## src/rtl/key_event.sv

```systemverilog
// key_event: turns a debounced key level into one-cycle short/long/double-click pulses
// and keeps a wrapping mode index. Double click is built only when KEY_DCLICK_EN is defined.
module key_event #(
  parameter logic        ACTIVE_LEVEL = 1'b0,
  parameter int unsigned LONG_CYCLES  = 50_000_000,
  parameter int unsigned DCLICK_GAP   = 12_500_000,
  parameter int unsigned MODE_W       = 3,
  parameter int unsigned MODE_MAX     = 7
) (
  input  logic              clk,
  input  logic              nrst,
  input  logic              key_in,
  output logic              short_pulse,
  output logic              long_pulse,
  output logic              double_pulse,
  output logic [MODE_W-1:0] key_mode,
  output logic [2:0]        state_dbg
);

  localparam int unsigned CNT_MAX = (LONG_CYCLES > DCLICK_GAP) ? LONG_CYCLES : DCLICK_GAP;
  localparam int unsigned CNT_W   = $clog2(CNT_MAX) + 1;
  localparam logic [CNT_W-1:0]  LONG_LAST = CNT_W'(LONG_CYCLES - 1);
  localparam logic [MODE_W-1:0] MODE_TOP  = MODE_W'(MODE_MAX);

  typedef enum logic [2:0] {
    S_IDLE   = 3'd0,
    S_PRESS1 = 3'd1,
    S_WAIT2  = 3'd2,
    S_PRESS2 = 3'd3,
    S_HELD   = 3'd4
  } state_t;

  state_t             state_q, state_d;
  logic [CNT_W-1:0]   cnt_q, cnt_d;
  logic               key_cur_q, key_prev_q;
  logic               short_q, short_d;
  logic               long_q, long_d;
  logic [MODE_W-1:0]  mode_q, mode_d;
  logic               press_ev, release_ev;

  // Both stages reset to the pressed level so a key held through reset is ignored.
  assign press_ev   = (key_cur_q == ACTIVE_LEVEL) && (key_prev_q != ACTIVE_LEVEL);
  assign release_ev = (key_cur_q != ACTIVE_LEVEL) && (key_prev_q == ACTIVE_LEVEL);

`ifdef KEY_DCLICK_EN
  localparam logic [CNT_W-1:0] GAP_LAST = CNT_W'(DCLICK_GAP - 1);
  logic double_q, double_d;
`endif

  always_comb begin
    state_d = state_q;
    cnt_d   = cnt_q;
    short_d = 1'b0;
    long_d  = 1'b0;
`ifdef KEY_DCLICK_EN
    double_d = 1'b0;
`endif
    case (state_q)
      S_IDLE: begin
        if (press_ev) state_d = S_PRESS1;
      end
      S_PRESS1: begin
        cnt_d = cnt_q + CNT_W'(1);
        // The long threshold takes priority over a release seen in the same cycle.
        if (cnt_q == LONG_LAST) begin
          long_d  = 1'b1;
          state_d = S_HELD;
        end else if (release_ev) begin
`ifdef KEY_DCLICK_EN
          state_d = S_WAIT2;
`else
          short_d = 1'b1;
          state_d = S_IDLE;
`endif
        end
      end
`ifdef KEY_DCLICK_EN
      S_WAIT2: begin
        cnt_d = cnt_q + CNT_W'(1);
        if (press_ev) begin
          state_d = S_PRESS2;
        end else if (cnt_q == GAP_LAST) begin
          short_d = 1'b1;
          state_d = S_IDLE;
        end
      end
      S_PRESS2: begin
        cnt_d = cnt_q + CNT_W'(1);
        if (cnt_q == LONG_LAST) begin
          long_d  = 1'b1;
          state_d = S_HELD;
        end else if (release_ev) begin
          double_d = 1'b1;
          state_d  = S_IDLE;
        end
      end
`endif
      S_HELD: begin
        if (release_ev) state_d = S_IDLE;
      end
      default: state_d = S_IDLE;
    endcase
    if (state_d != state_q) cnt_d = '0;
  end

  always_comb begin
    mode_d = mode_q;
    if (long_d) begin
      mode_d = '0;
    end else if (short_d) begin
      mode_d = (mode_q == MODE_TOP) ? '0 : mode_q + MODE_W'(1);
    end
`ifdef KEY_DCLICK_EN
    else if (double_d) begin
      mode_d = (mode_q == '0) ? MODE_TOP : mode_q - MODE_W'(1);
    end
`endif
  end

  always_ff @(posedge clk or negedge nrst) begin
    if (!nrst) begin
      key_cur_q  <= ACTIVE_LEVEL;
      key_prev_q <= ACTIVE_LEVEL;
      state_q    <= S_IDLE;
      cnt_q      <= '0;
      short_q    <= 1'b0;
      long_q     <= 1'b0;
      mode_q     <= '0;
`ifdef KEY_DCLICK_EN
      double_q   <= 1'b0;
`endif
    end else begin
      key_cur_q  <= key_in;
      key_prev_q <= key_cur_q;
      state_q    <= state_d;
      cnt_q      <= cnt_d;
      short_q    <= short_d;
      long_q     <= long_d;
      mode_q     <= mode_d;
`ifdef KEY_DCLICK_EN
      double_q   <= double_d;
`endif
    end
  end

  assign short_pulse = short_q;
  assign long_pulse  = long_q;
  assign key_mode    = mode_q;
  assign state_dbg   = state_q;
`ifdef KEY_DCLICK_EN
  assign double_pulse = double_q;
`else
  assign double_pulse = 1'b0;
`endif

endmodule

```

## config.mk

```make
export PLATFORM = asap7
export DESIGN_NAME = key_event
export DESIGN_NICKNAME = d
export VERILOG_FILES = /design/src/rtl/key_event.sv
export SDC_FILE = /design/constraint.sdc
export NUM_CORES = 1
export LEC_CHECK = 0
export ABC_AREA = 1
export BUFFER_PORTS_ARGS = -buffer_cell BUFx2_ASAP7_75t_R
export CAP_MARGIN = 20
export CORE_ASPECT_RATIO = 1.25
export CORE_MARGIN = 1.2
export CORE_UTILIZATION = 61
export CORNER = TC
export CTS_CLUSTER_DIAMETER = 40
export CTS_CLUSTER_SIZE = 20
export DETAILED_ROUTE_END_ITERATION = 12
export GPL_ROUTABILITY_DRIVEN = 0
export PLACE_DENSITY = 0.81
export SYNTH_ARGS = -nofsm -noshare
export SYNTH_HDL_FRONTEND = slang
export SYNTH_SLANG_ARGS = --single-unit
```

## constraint.sdc

```tcl
# times in ps, capacitances in fF
create_clock -name clk -period 401 [get_ports clk]
set_clock_uncertainty 5 [all_clocks]
set_input_delay 60.15 -clock clk [delete_from_list [all_inputs] [get_ports clk]]
set_output_delay 60.15 -clock clk [all_outputs]
set_load 3 [all_outputs]
```

==> impl_metrics.ini, run 1 <==
[floorplan]
die_area_sq_um = 101
die_h_um = 10.9
start_util_pct = 64.7
die_x_um = 9.21
coreArea_sq_um = 54.7
num_io_pins = 12
row_count = 30

[setup_path]
critPathRequiredTime_ps = 431
critPathMaxStageDelay_ps = 76
critPathMaxFanout = 10
worst-setup-path-type = flip-flop to flip-flop
startpoint = cnt_q[3]
endpoint_kind = flip-flop
crit_slowest_cell = DFFASRHQNx1
crit_path_cell_trace = NOR2x1 -> NAND2x1 -> NOR2x1 -> NAND2x1 -> OAI21x1 -> AOI21x1 -> BUFx3 -> AND3x1
cp-start-kind = flip-flop
reg2reg_from = cnt_q[3]
cp.arrival_ps = 351

[synth]
synth-main-ff-cell = DFFASRHQNx1
ys_types = 28
synth_area_leaders = DFFASRHQNx1, NOR2x1, NAND2x1, NOR3x1, NAND3x1
synth_area_per_cell_sq_um = 0.132
synthCells = 268
synth_top_area_share_pct = 38.6
ys_seq_elements = 36
netlist_area_sq_um = 35.4
ys_seq_area_share_pct = 38.6
synthArstFlopShare_pct = 100
ys.warnings.count = 1
yosys.area.top_type = DFFASRHQNx1

[finish]
stdcell_count = 377
diodes = 0
final_layout_size_suffix_gt1_share_pct = 15.5
syn2layout_area_growth_pct = 12.4
nets = 320
fillers = 302

[drt]
num_vias = 2207
viasPerCell = 5.85
drt_iter0_markers = 37
drcViolationCount = 0
routed_wirelength_um = 574
antenna_left = 0
wl_per_cell_um = 1.52
first_pass_iters = 3

[sta]
min_period_ps = 322
slew-limit-headroom_pct = 50.8
clock.fmax_ghz = 3.11
tightest_slew_ps = 157
drv_slew = 0
setup_viol = 0
setup_slack_ps = 79.5
rsz0062_at_grt = no
finalCritPeriodShare_pct = 80.2
setup-tns-final_ps = 0
hold_viol = 0

[run_status]
status = completed

[grt]
grt_max_degree = 37
grt_pass1_vias = 2145
grt_overflow_total = 0
grt_use_total_pct = 7.39
grt_pass1_wl_um = 976

[placement]
preCtsSetupSlack_ps = 88.1
portBuffers = 9
hpwl_um = 449
dp.cells = 369

[run]
maxCapViolCount = 0

[clocking]
clk_pin_slew_ps = 33
cts_tree = done
clockBufferDepth = 2
cts_root_buf = BUFx2
tritoncts_num_sinks = 36
postCtsResizedCells = 0
postCtsSetupBuffers = 0
cts_buffers = 5
ctsHtreeMaxLevel = 2
insertion_delay_ps = 52

[power]
vdd_ir_drop_max_mv = 1.71
p_per_area_nw_per_um2 = 5510
power_leakage_uw = 0.0245

[worst_hold_path]
min_path_type = input port to flip-flop
hp-start = key_in
[kinds of logic after synthesis]
group	count (synthesis)	share of synthesized area [%]
compound gates	22	6.68
other cells	2	0.247
simple gates	150	43.5
buf+inv	49	6.84
xor+xnor	9	4.12
flops	36	38.6
[cell usage after synthesis, types with 2 or more instances]
master and count:
DFFASRHQNx1 36, AO21x1 6, NOR2x1 49, AOI21x1 4, AND3x1 17, OR3x1 2, BUFx3 2, OAI21x1 10
XOR2x2 4, OR4x1 3, INVx1 40, NAND2x2 3, XNOR2x2 4, BUFx2 4, INVx2 2, NOR2x2 2
NOR3x1 12, AND4x1 4, NAND3x1 11, AND2x2 10, OA21x2 2, NAND2x1 35
[stage by stage]
step | hold slack (ps) | total power [uW] | area [sq um] | util [%]
4_1_cts | 15.9 | 221 | 39.8 | 72.7
2_1_floorplan | 34.0 | 148 | 36.9 | -
6_report | 15.5 | 219 | 39.8 | 72.7
3_5_place_dp | 57.7 | 163 | 39.1 | 71.4
5_1_grt | 12.9 | 228 | 39.8 | 72.7
3_3_place_gp | 57.1 | 163 | 39.1 | 71.4
[final timing paths]
| check | to | slack (ps) | depth (start not counted) |
|---|---|---|---|
| worst max-delay path | cnt_q[12] | 79 | 8 |
| worst min-delay path | key_cur_q | 15 | 2 |
| worst max register to register | cnt_q[12] | 79 | 8 |
| worst min register to register | key_mode[2] | 57 | 1 |
| max in group asynchronous | key_mode[2] | 331 | 1 |
| min in group asynchronous | key_mode[0] | 28 | 1 |
[critical path, delay by kind of cell (launching register included)]
kind,cells,cell delay (ps)
and+or+nand+nor,5,145
AOI/OAI and AO/OA,2,38
buffers and inverters,1,36
DFF,1,76
[timing repair]
| action | in CTS | in global routing |
|---|---|---|
| setup endpoints to repair | 0 | 0 |
| hold buffers | 1 | 0 |
| hold endpoints to repair | 1 | 0 |
[sequential cells by signal, indices dropped and copies added, names as in the netlist]
signal       flops
long_pulse       1
key_mode         3
key_prev_q       1
short_pulse      1
state_dbg        2
key_cur_q        1
cnt_q           27
[cell type report]
class	count	area (sq um)	area share [%]
Tie cell	38	1.66	4.18
Multi-Input combinational cell	181	19.2	48.3
Clock buffer	7	0.642	1.61
Timing Repair Buffer	12	0.904	2.27
Tap cell	60	1.75	4.40
Sequential cell	36	13.6	34.3
Inverter	43	1.95	4.91
[power by group]
group | internal, uW | leakage [uW] | total (uW) | switching, uW
sequential | 78.8 | 0.00533 | 88.4 | 9.60
combinational | 25.4 | 0.0185 | 71.7 | 46.4
clock | 25.6 | 0.000716 | 58.9 | 33.3
total | 130 | 0.0245 | 219 | 89.3
[metal layers]
layer	wire [um]	GRT usage, %	vias up
M1	-	-	889
M3	314	16.8	108
M6	0	0	0
M5	7	1.35	0
M2	208	15.3	1200
M4	44	1.96	10
M7	0	0	-
[cell usage in the layout (no fill, tap or decap), drive strengths merged, types with 2 or more instances in the layout]
cell       count
NOR2          51
TIELO          2
AO21           6
NAND2         38
XNOR2          5
TIEHI         36
OR4            3
XOR2           4
AND2          10
AND3          17
BUF           19
AOI21          4
OAI21         10
DFFASRHQN     36
NAND3         12
AND4           4
OA21           2
OR3            2
INV           43
NOR3          12
No activity file was read; power rests on OpenSTA's default activity.
==> run 2, diff against run 1 <==
==> constraint.sdc (replaced) <==
# times in ps, capacitances in fF
create_clock -name clk -period 330 [get_ports clk]
set_clock_uncertainty 5 [all_clocks]
set_input_delay 49.5 -clock clk [delete_from_list [all_inputs] [get_ports clk]]
set_output_delay 49.5 -clock clk [all_outputs]
set_load 3 [all_outputs]
==> impl_metrics.ini, run 2 (synthesized netlist as in run 1, its figures left out) <==
[run_status]
status = completed

[clocking]
clk_pin_slew_ps = 33
insertion_delay_ps = 53
postCtsResizedCells = 0
cts_tree = done
cts_root_buf = BUFx2
ctsHtreeMaxLevel = 2
cts_buffers = 5
tritoncts_num_sinks = 36
postCtsSetupBuffers = 0
clockBufferDepth = 2

[setup_path]
endpoint_kind = flip-flop
r2r_slack_ps = 18
worst-setup-path-type = flip-flop to flip-flop
critPathMaxStageDelay_ps = 74
crit_path_cell_trace = NOR2x1 -> NAND2x1 -> NOR2x1 -> NAND2x1 -> OAI21x1 -> AOI21x1 -> BUFx3 -> AND3x1
crit_slowest_cell = DFFASRHQNx1
critPathMaxFanout = 14
r2r_end = cnt_q[11]
cp.arrival_ps = 343
r2r_cells = 8
reg2reg_from = cnt_q[0]
cp-start-kind = flip-flop
critPathRequiredTime_ps = 361

[drt]
wl_m3_um = 330
drt_iter0_markers = 60
antenna_left = 0
highest_layer = M5
route.m4.wl_um = 42
viasPerCell = 5.88
wl_per_cell_um = 1.52
drcViolationCount = 0
m2Wirelength_um = 206
num_vias = 2287
first_pass_iters = 4
routed_wirelength_um = 590

[finish]
stdcell_count = 389
syn2layout_area_growth_pct = 15.4
layout_commonest_cell = NOR2x1
top_register = cnt_q
nets = 332
diodes = 0
final_layout_size_suffix_gt1_share_pct = 18.5
largest_register_ffs = 27
layout_common_cells = NOR2x1, INVx1, DFFASRHQNx1, TIEHIx1, NAND2x1

[power]
vdd_ir_drop_max_mv = 1.65
power_leakage_uw = 0.0268
power_uw = 267
p_per_area_nw_per_um2 = 6540

[sta]
hold_viol = 0
min_period_ps = 312
finalCritPeriodShare_pct = 94.5
slew-limit-headroom_pct = 50.9
setup-tns-final_ps = 0
drv_slew = 0
setup_viol = 0
clock.fmax_ghz = 3.21
rsz0062_at_grt = no
tightest_slew_ps = 157
whs_ps = 16.6

[floorplan]
start_util_pct = 64.7
row_count = 30
num_io_pins = 12
die_area_sq_um = 101
die_h_um = 10.9
die_x_um = 9.21
coreArea_sq_um = 54.7

[placement]
dp.cells = 380
portBuffers = 9
hpwl_um = 463

[worst_hold_path]
min_path_type = input port to asynchronous set/reset pin

[grt]
grt_pass1_wl_um = 990
grt_overflow_total = 0
grt_max_degree = 37
grt_use_total_pct = 7.63
grt_pass1_vias = 2196

[run]
maxCapViolCount = 0
-- run 2: changes by cell type in the layout (fill, tap and decap cells not counted), sizes merged --
cell	delta
BUF	+12
-- run 2: power breakdown --
| part | total (uW) | switching (uW) | leakage (uW) | internal (uW) |
|---|---|---|---|---|
| Combinational | 88.4 | 56.5 | 0.0207 | 31.8 |
| Clock | 71.0 | 40.0 | 0.000716 | 31.0 |
| Sequential | 107 | 11.6 | 0.00533 | 95.8 |
-- run 2: cell type report --
cell class / count / area [sq um]
clock buffers: 7 / 0.642
inverters: 43 / 1.95
tie cells: 38 / 1.66
repair buffers: 24 / 1.94
flip-flops and latches: 36 / 13.6
fillers: 310 / 13.9
multi-input cells: 181 / 19.2
well taps: 60 / 1.75
-- run 2: metal layers --
metal	up-vias	global-route usage [%]
M1	912	-
M2	1263	15.4
M3	102	17.2
M4	10	1.84
M5	0	2.26
M6	0	0
M7	-	0
-- run 2: critical path: cells and delay by family (launching register included) --
kind            cells  cell delay [ps]
buf+inv             1               41
flops               1               74
simple gates        5              133
compound gates      2               40
-- run 2: what timing repair did --
action	in CTS	in global routing
endpoints found under the setup margin	0	0
hold buffers	1	1
endpoints found under the hold margin	1	1
-- run 2: through the flow --
stage	area [sq um]	setup WS (ps)	util, %
floorplan	36.9	40.9	-
global placement	40.0	28.4	73.2
detailed placement	40.0	24.0	73.2
CTS	40.7	19.0	74.5
global route	40.8	7.65	74.6
finish	40.8	18.0	74.6
-- run 2: how the worst max path moves through the flow --
stage                 startpoint         to  depth (start not counted)
finish                  cnt_q[0]  cnt_q[11]                          8
global route            cnt_q[0]  cnt_q[17]                          9
CTS                     cnt_q[0]  cnt_q[17]                          9
detailed placement      cnt_q[0]  cnt_q[17]                          9
global placement    state_dbg[2]  cnt_q[19]                          6
floorplan               cnt_q[3]   cnt_q[3]                          8
==> run 3, diff against run 2 <==
==> constraint.sdc (replaced) <==
# times in ps, capacitances in fF
create_clock -name clk -period 320 [get_ports clk]
set_clock_uncertainty 5 [all_clocks]
set_input_delay 48 -clock clk [delete_from_list [all_inputs] [get_ports clk]]
set_output_delay 48 -clock clk [all_outputs]
set_load 3 [all_outputs]
==> impl_metrics.ini, run 3 (synthesized netlist as in run 1, its figures left out) <==
[sta]
setup_viol = 0
setup_slack_ps = 12.7
hold_viol = 0
slew-limit-headroom_pct = 51.1
min_period_ps = 307
clock.fmax_ghz = 3.25
rsz0062_at_grt = no
drv_slew = 0
setup-tns-final_ps = 0
finalCritPeriodShare_pct = 96.0
tightest_slew_ps = 156

[setup_path]
critPathMaxStageDelay_ps = 68
crit_path_cell_trace = NOR2x1 -> NAND2x1 -> NOR2x1 -> NAND2x1 -> OAI21x1 -> AOI21x1 -> BUFx3 -> AND3x1
worst-setup-path-type = flip-flop to flip-flop
crit_slowest_cell = DFFASRHQNx1
endpoint_kind = flip-flop
cp.arrival_ps = 337
critPathMaxFanout = 7
cp-start-kind = flip-flop
critPathRequiredTime_ps = 350
r2r_cells = 8

[floorplan]
die_h_um = 10.9
start_util_pct = 64.7
die_x_um = 9.21
coreArea_sq_um = 54.7
die_area_sq_um = 101
row_count = 30
num_io_pins = 12

[clocking]
insertion_delay_ps = 51
clockBufferDepth = 2
clk_pin_slew_ps = 31
postCtsResizedCells = 0
ctsHtreeMaxLevel = 2
tritoncts_num_sinks = 36
cts_buffers = 5
cts_tree = done
cts_root_buf = BUFx2

[grt]
grt_overflow_total = 0
grt_use_total_pct = 7.76
grt_pass1_wl_mm = 1.03
grt_max_degree = 37
grt_pass1_vias = 2275

[power]
vdd_ir_drop_max_mv = 1.96
power_uw = 284
p_per_area_nw_per_um2 = 6810
power_leakage_uw = 0.0287

[drt]
first_pass_iters = 2
viasPerCell = 5.85
drcViolationCount = 0
routed_wirelength_um = 598
num_vias = 2334
antenna_left = 0
wl_per_cell_um = 1.50
drt_iter0_markers = 45

[finish]
layout_commonest_cell = NOR2x1
layout_common_cells = NOR2x1, INVx1, DFFASRHQNx1, TIEHIx1, NAND2x1
final_layout_size_suffix_gt1_share_pct = 20.9
largest_register_ffs = 27
syn2layout_area_growth_pct = 18.1
design_area_sq_um = 41.8
top_register = cnt_q
diodes = 0
nets = 342

[placement]
placed_area_sq_um = 40.8
preCtsSetupSlack_ps = 9.75
portBuffers = 9
hpwl_um = 484

[worst_hold_path]
min_path_type = input port to flip-flop
worstHoldPathCells = 2

[run_status]
status = completed

[run]
maxCapViolCount = 0
-- run 3: cell count changes in the layout (fill, tap and decap cells not counted) --
cell and change:
BUFx6f +1, BUFx3 +10, BUFx2 -1
-- run 3: what timing repair did --
action | CTS | global route
endpoints found under the setup margin | 0 | 20
endpoints found under the hold margin | 1 | 0
hold buffers | 1 | 0
setup buffers | 0 | 3
-- run 3: area by class of cell --
cell class              count  area [sq um]
well taps                  60          1.75
clock buffers               7         0.642
flip-flops and latches     36          13.6
inverters                  43          1.95
fillers                   306          12.9
tie cells                  38          1.66
repair buffers             34          2.89
multi-input cells         181          19.2
-- run 3: worst paths after layout --
path | start | endpoint | slack (ps)
max reg2reg | cnt_q[0] | cnt_q[6] | 13
min in group asynchronous | nrst | long_pulse | 15
max | cnt_q[0] | cnt_q[6] | 13
min reg2reg | key_cur_q | key_prev_q | 55
max in group asynchronous | nrst | cnt_q[26] | 261
min | key_in | key_cur_q | 5
-- run 3: stage by stage --
stage               cells  hold WS [ps]  utilization, %
floorplan             304          21.8               -
global placement      388          48.4            74.6
detailed placement    388          48.7            74.6
CTS                   396          4.50            75.9
global route          399          2.55            76.4
finish                399          4.95            76.4
-- run 3: routing by layer --
| metal | vias to the layer above | GRT usage [%] | wire, um |
|---|---|---|---|
| M5 | 0 | 1.97 | 12 |
| M4 | 10 | 1.44 | 38 |
| M7 | - | 0 | 0 |
| M3 | 92 | 17.6 | 332 |
| M2 | 1301 | 16.3 | 214 |
| M6 | 0 | 0 | 0 |
| M1 | 931 | - | - |
-- run 3: power breakdown --
group | switching [uW] | total [uW] | internal, uW
Sequential | 10.6 | 109 | 98.8
Combinational | 61.5 | 101 | 39.7
Clock | 41.6 | 73.7 | 32.1
-- run 3: worst max-delay path, delay by kind of cell (launching register included) --
kind	cells	cell delay, ps
DFF	1	68
buffers and inverters	1	36
AOI/OAI and AO/OA	2	49
and+or+nand+nor	5	130
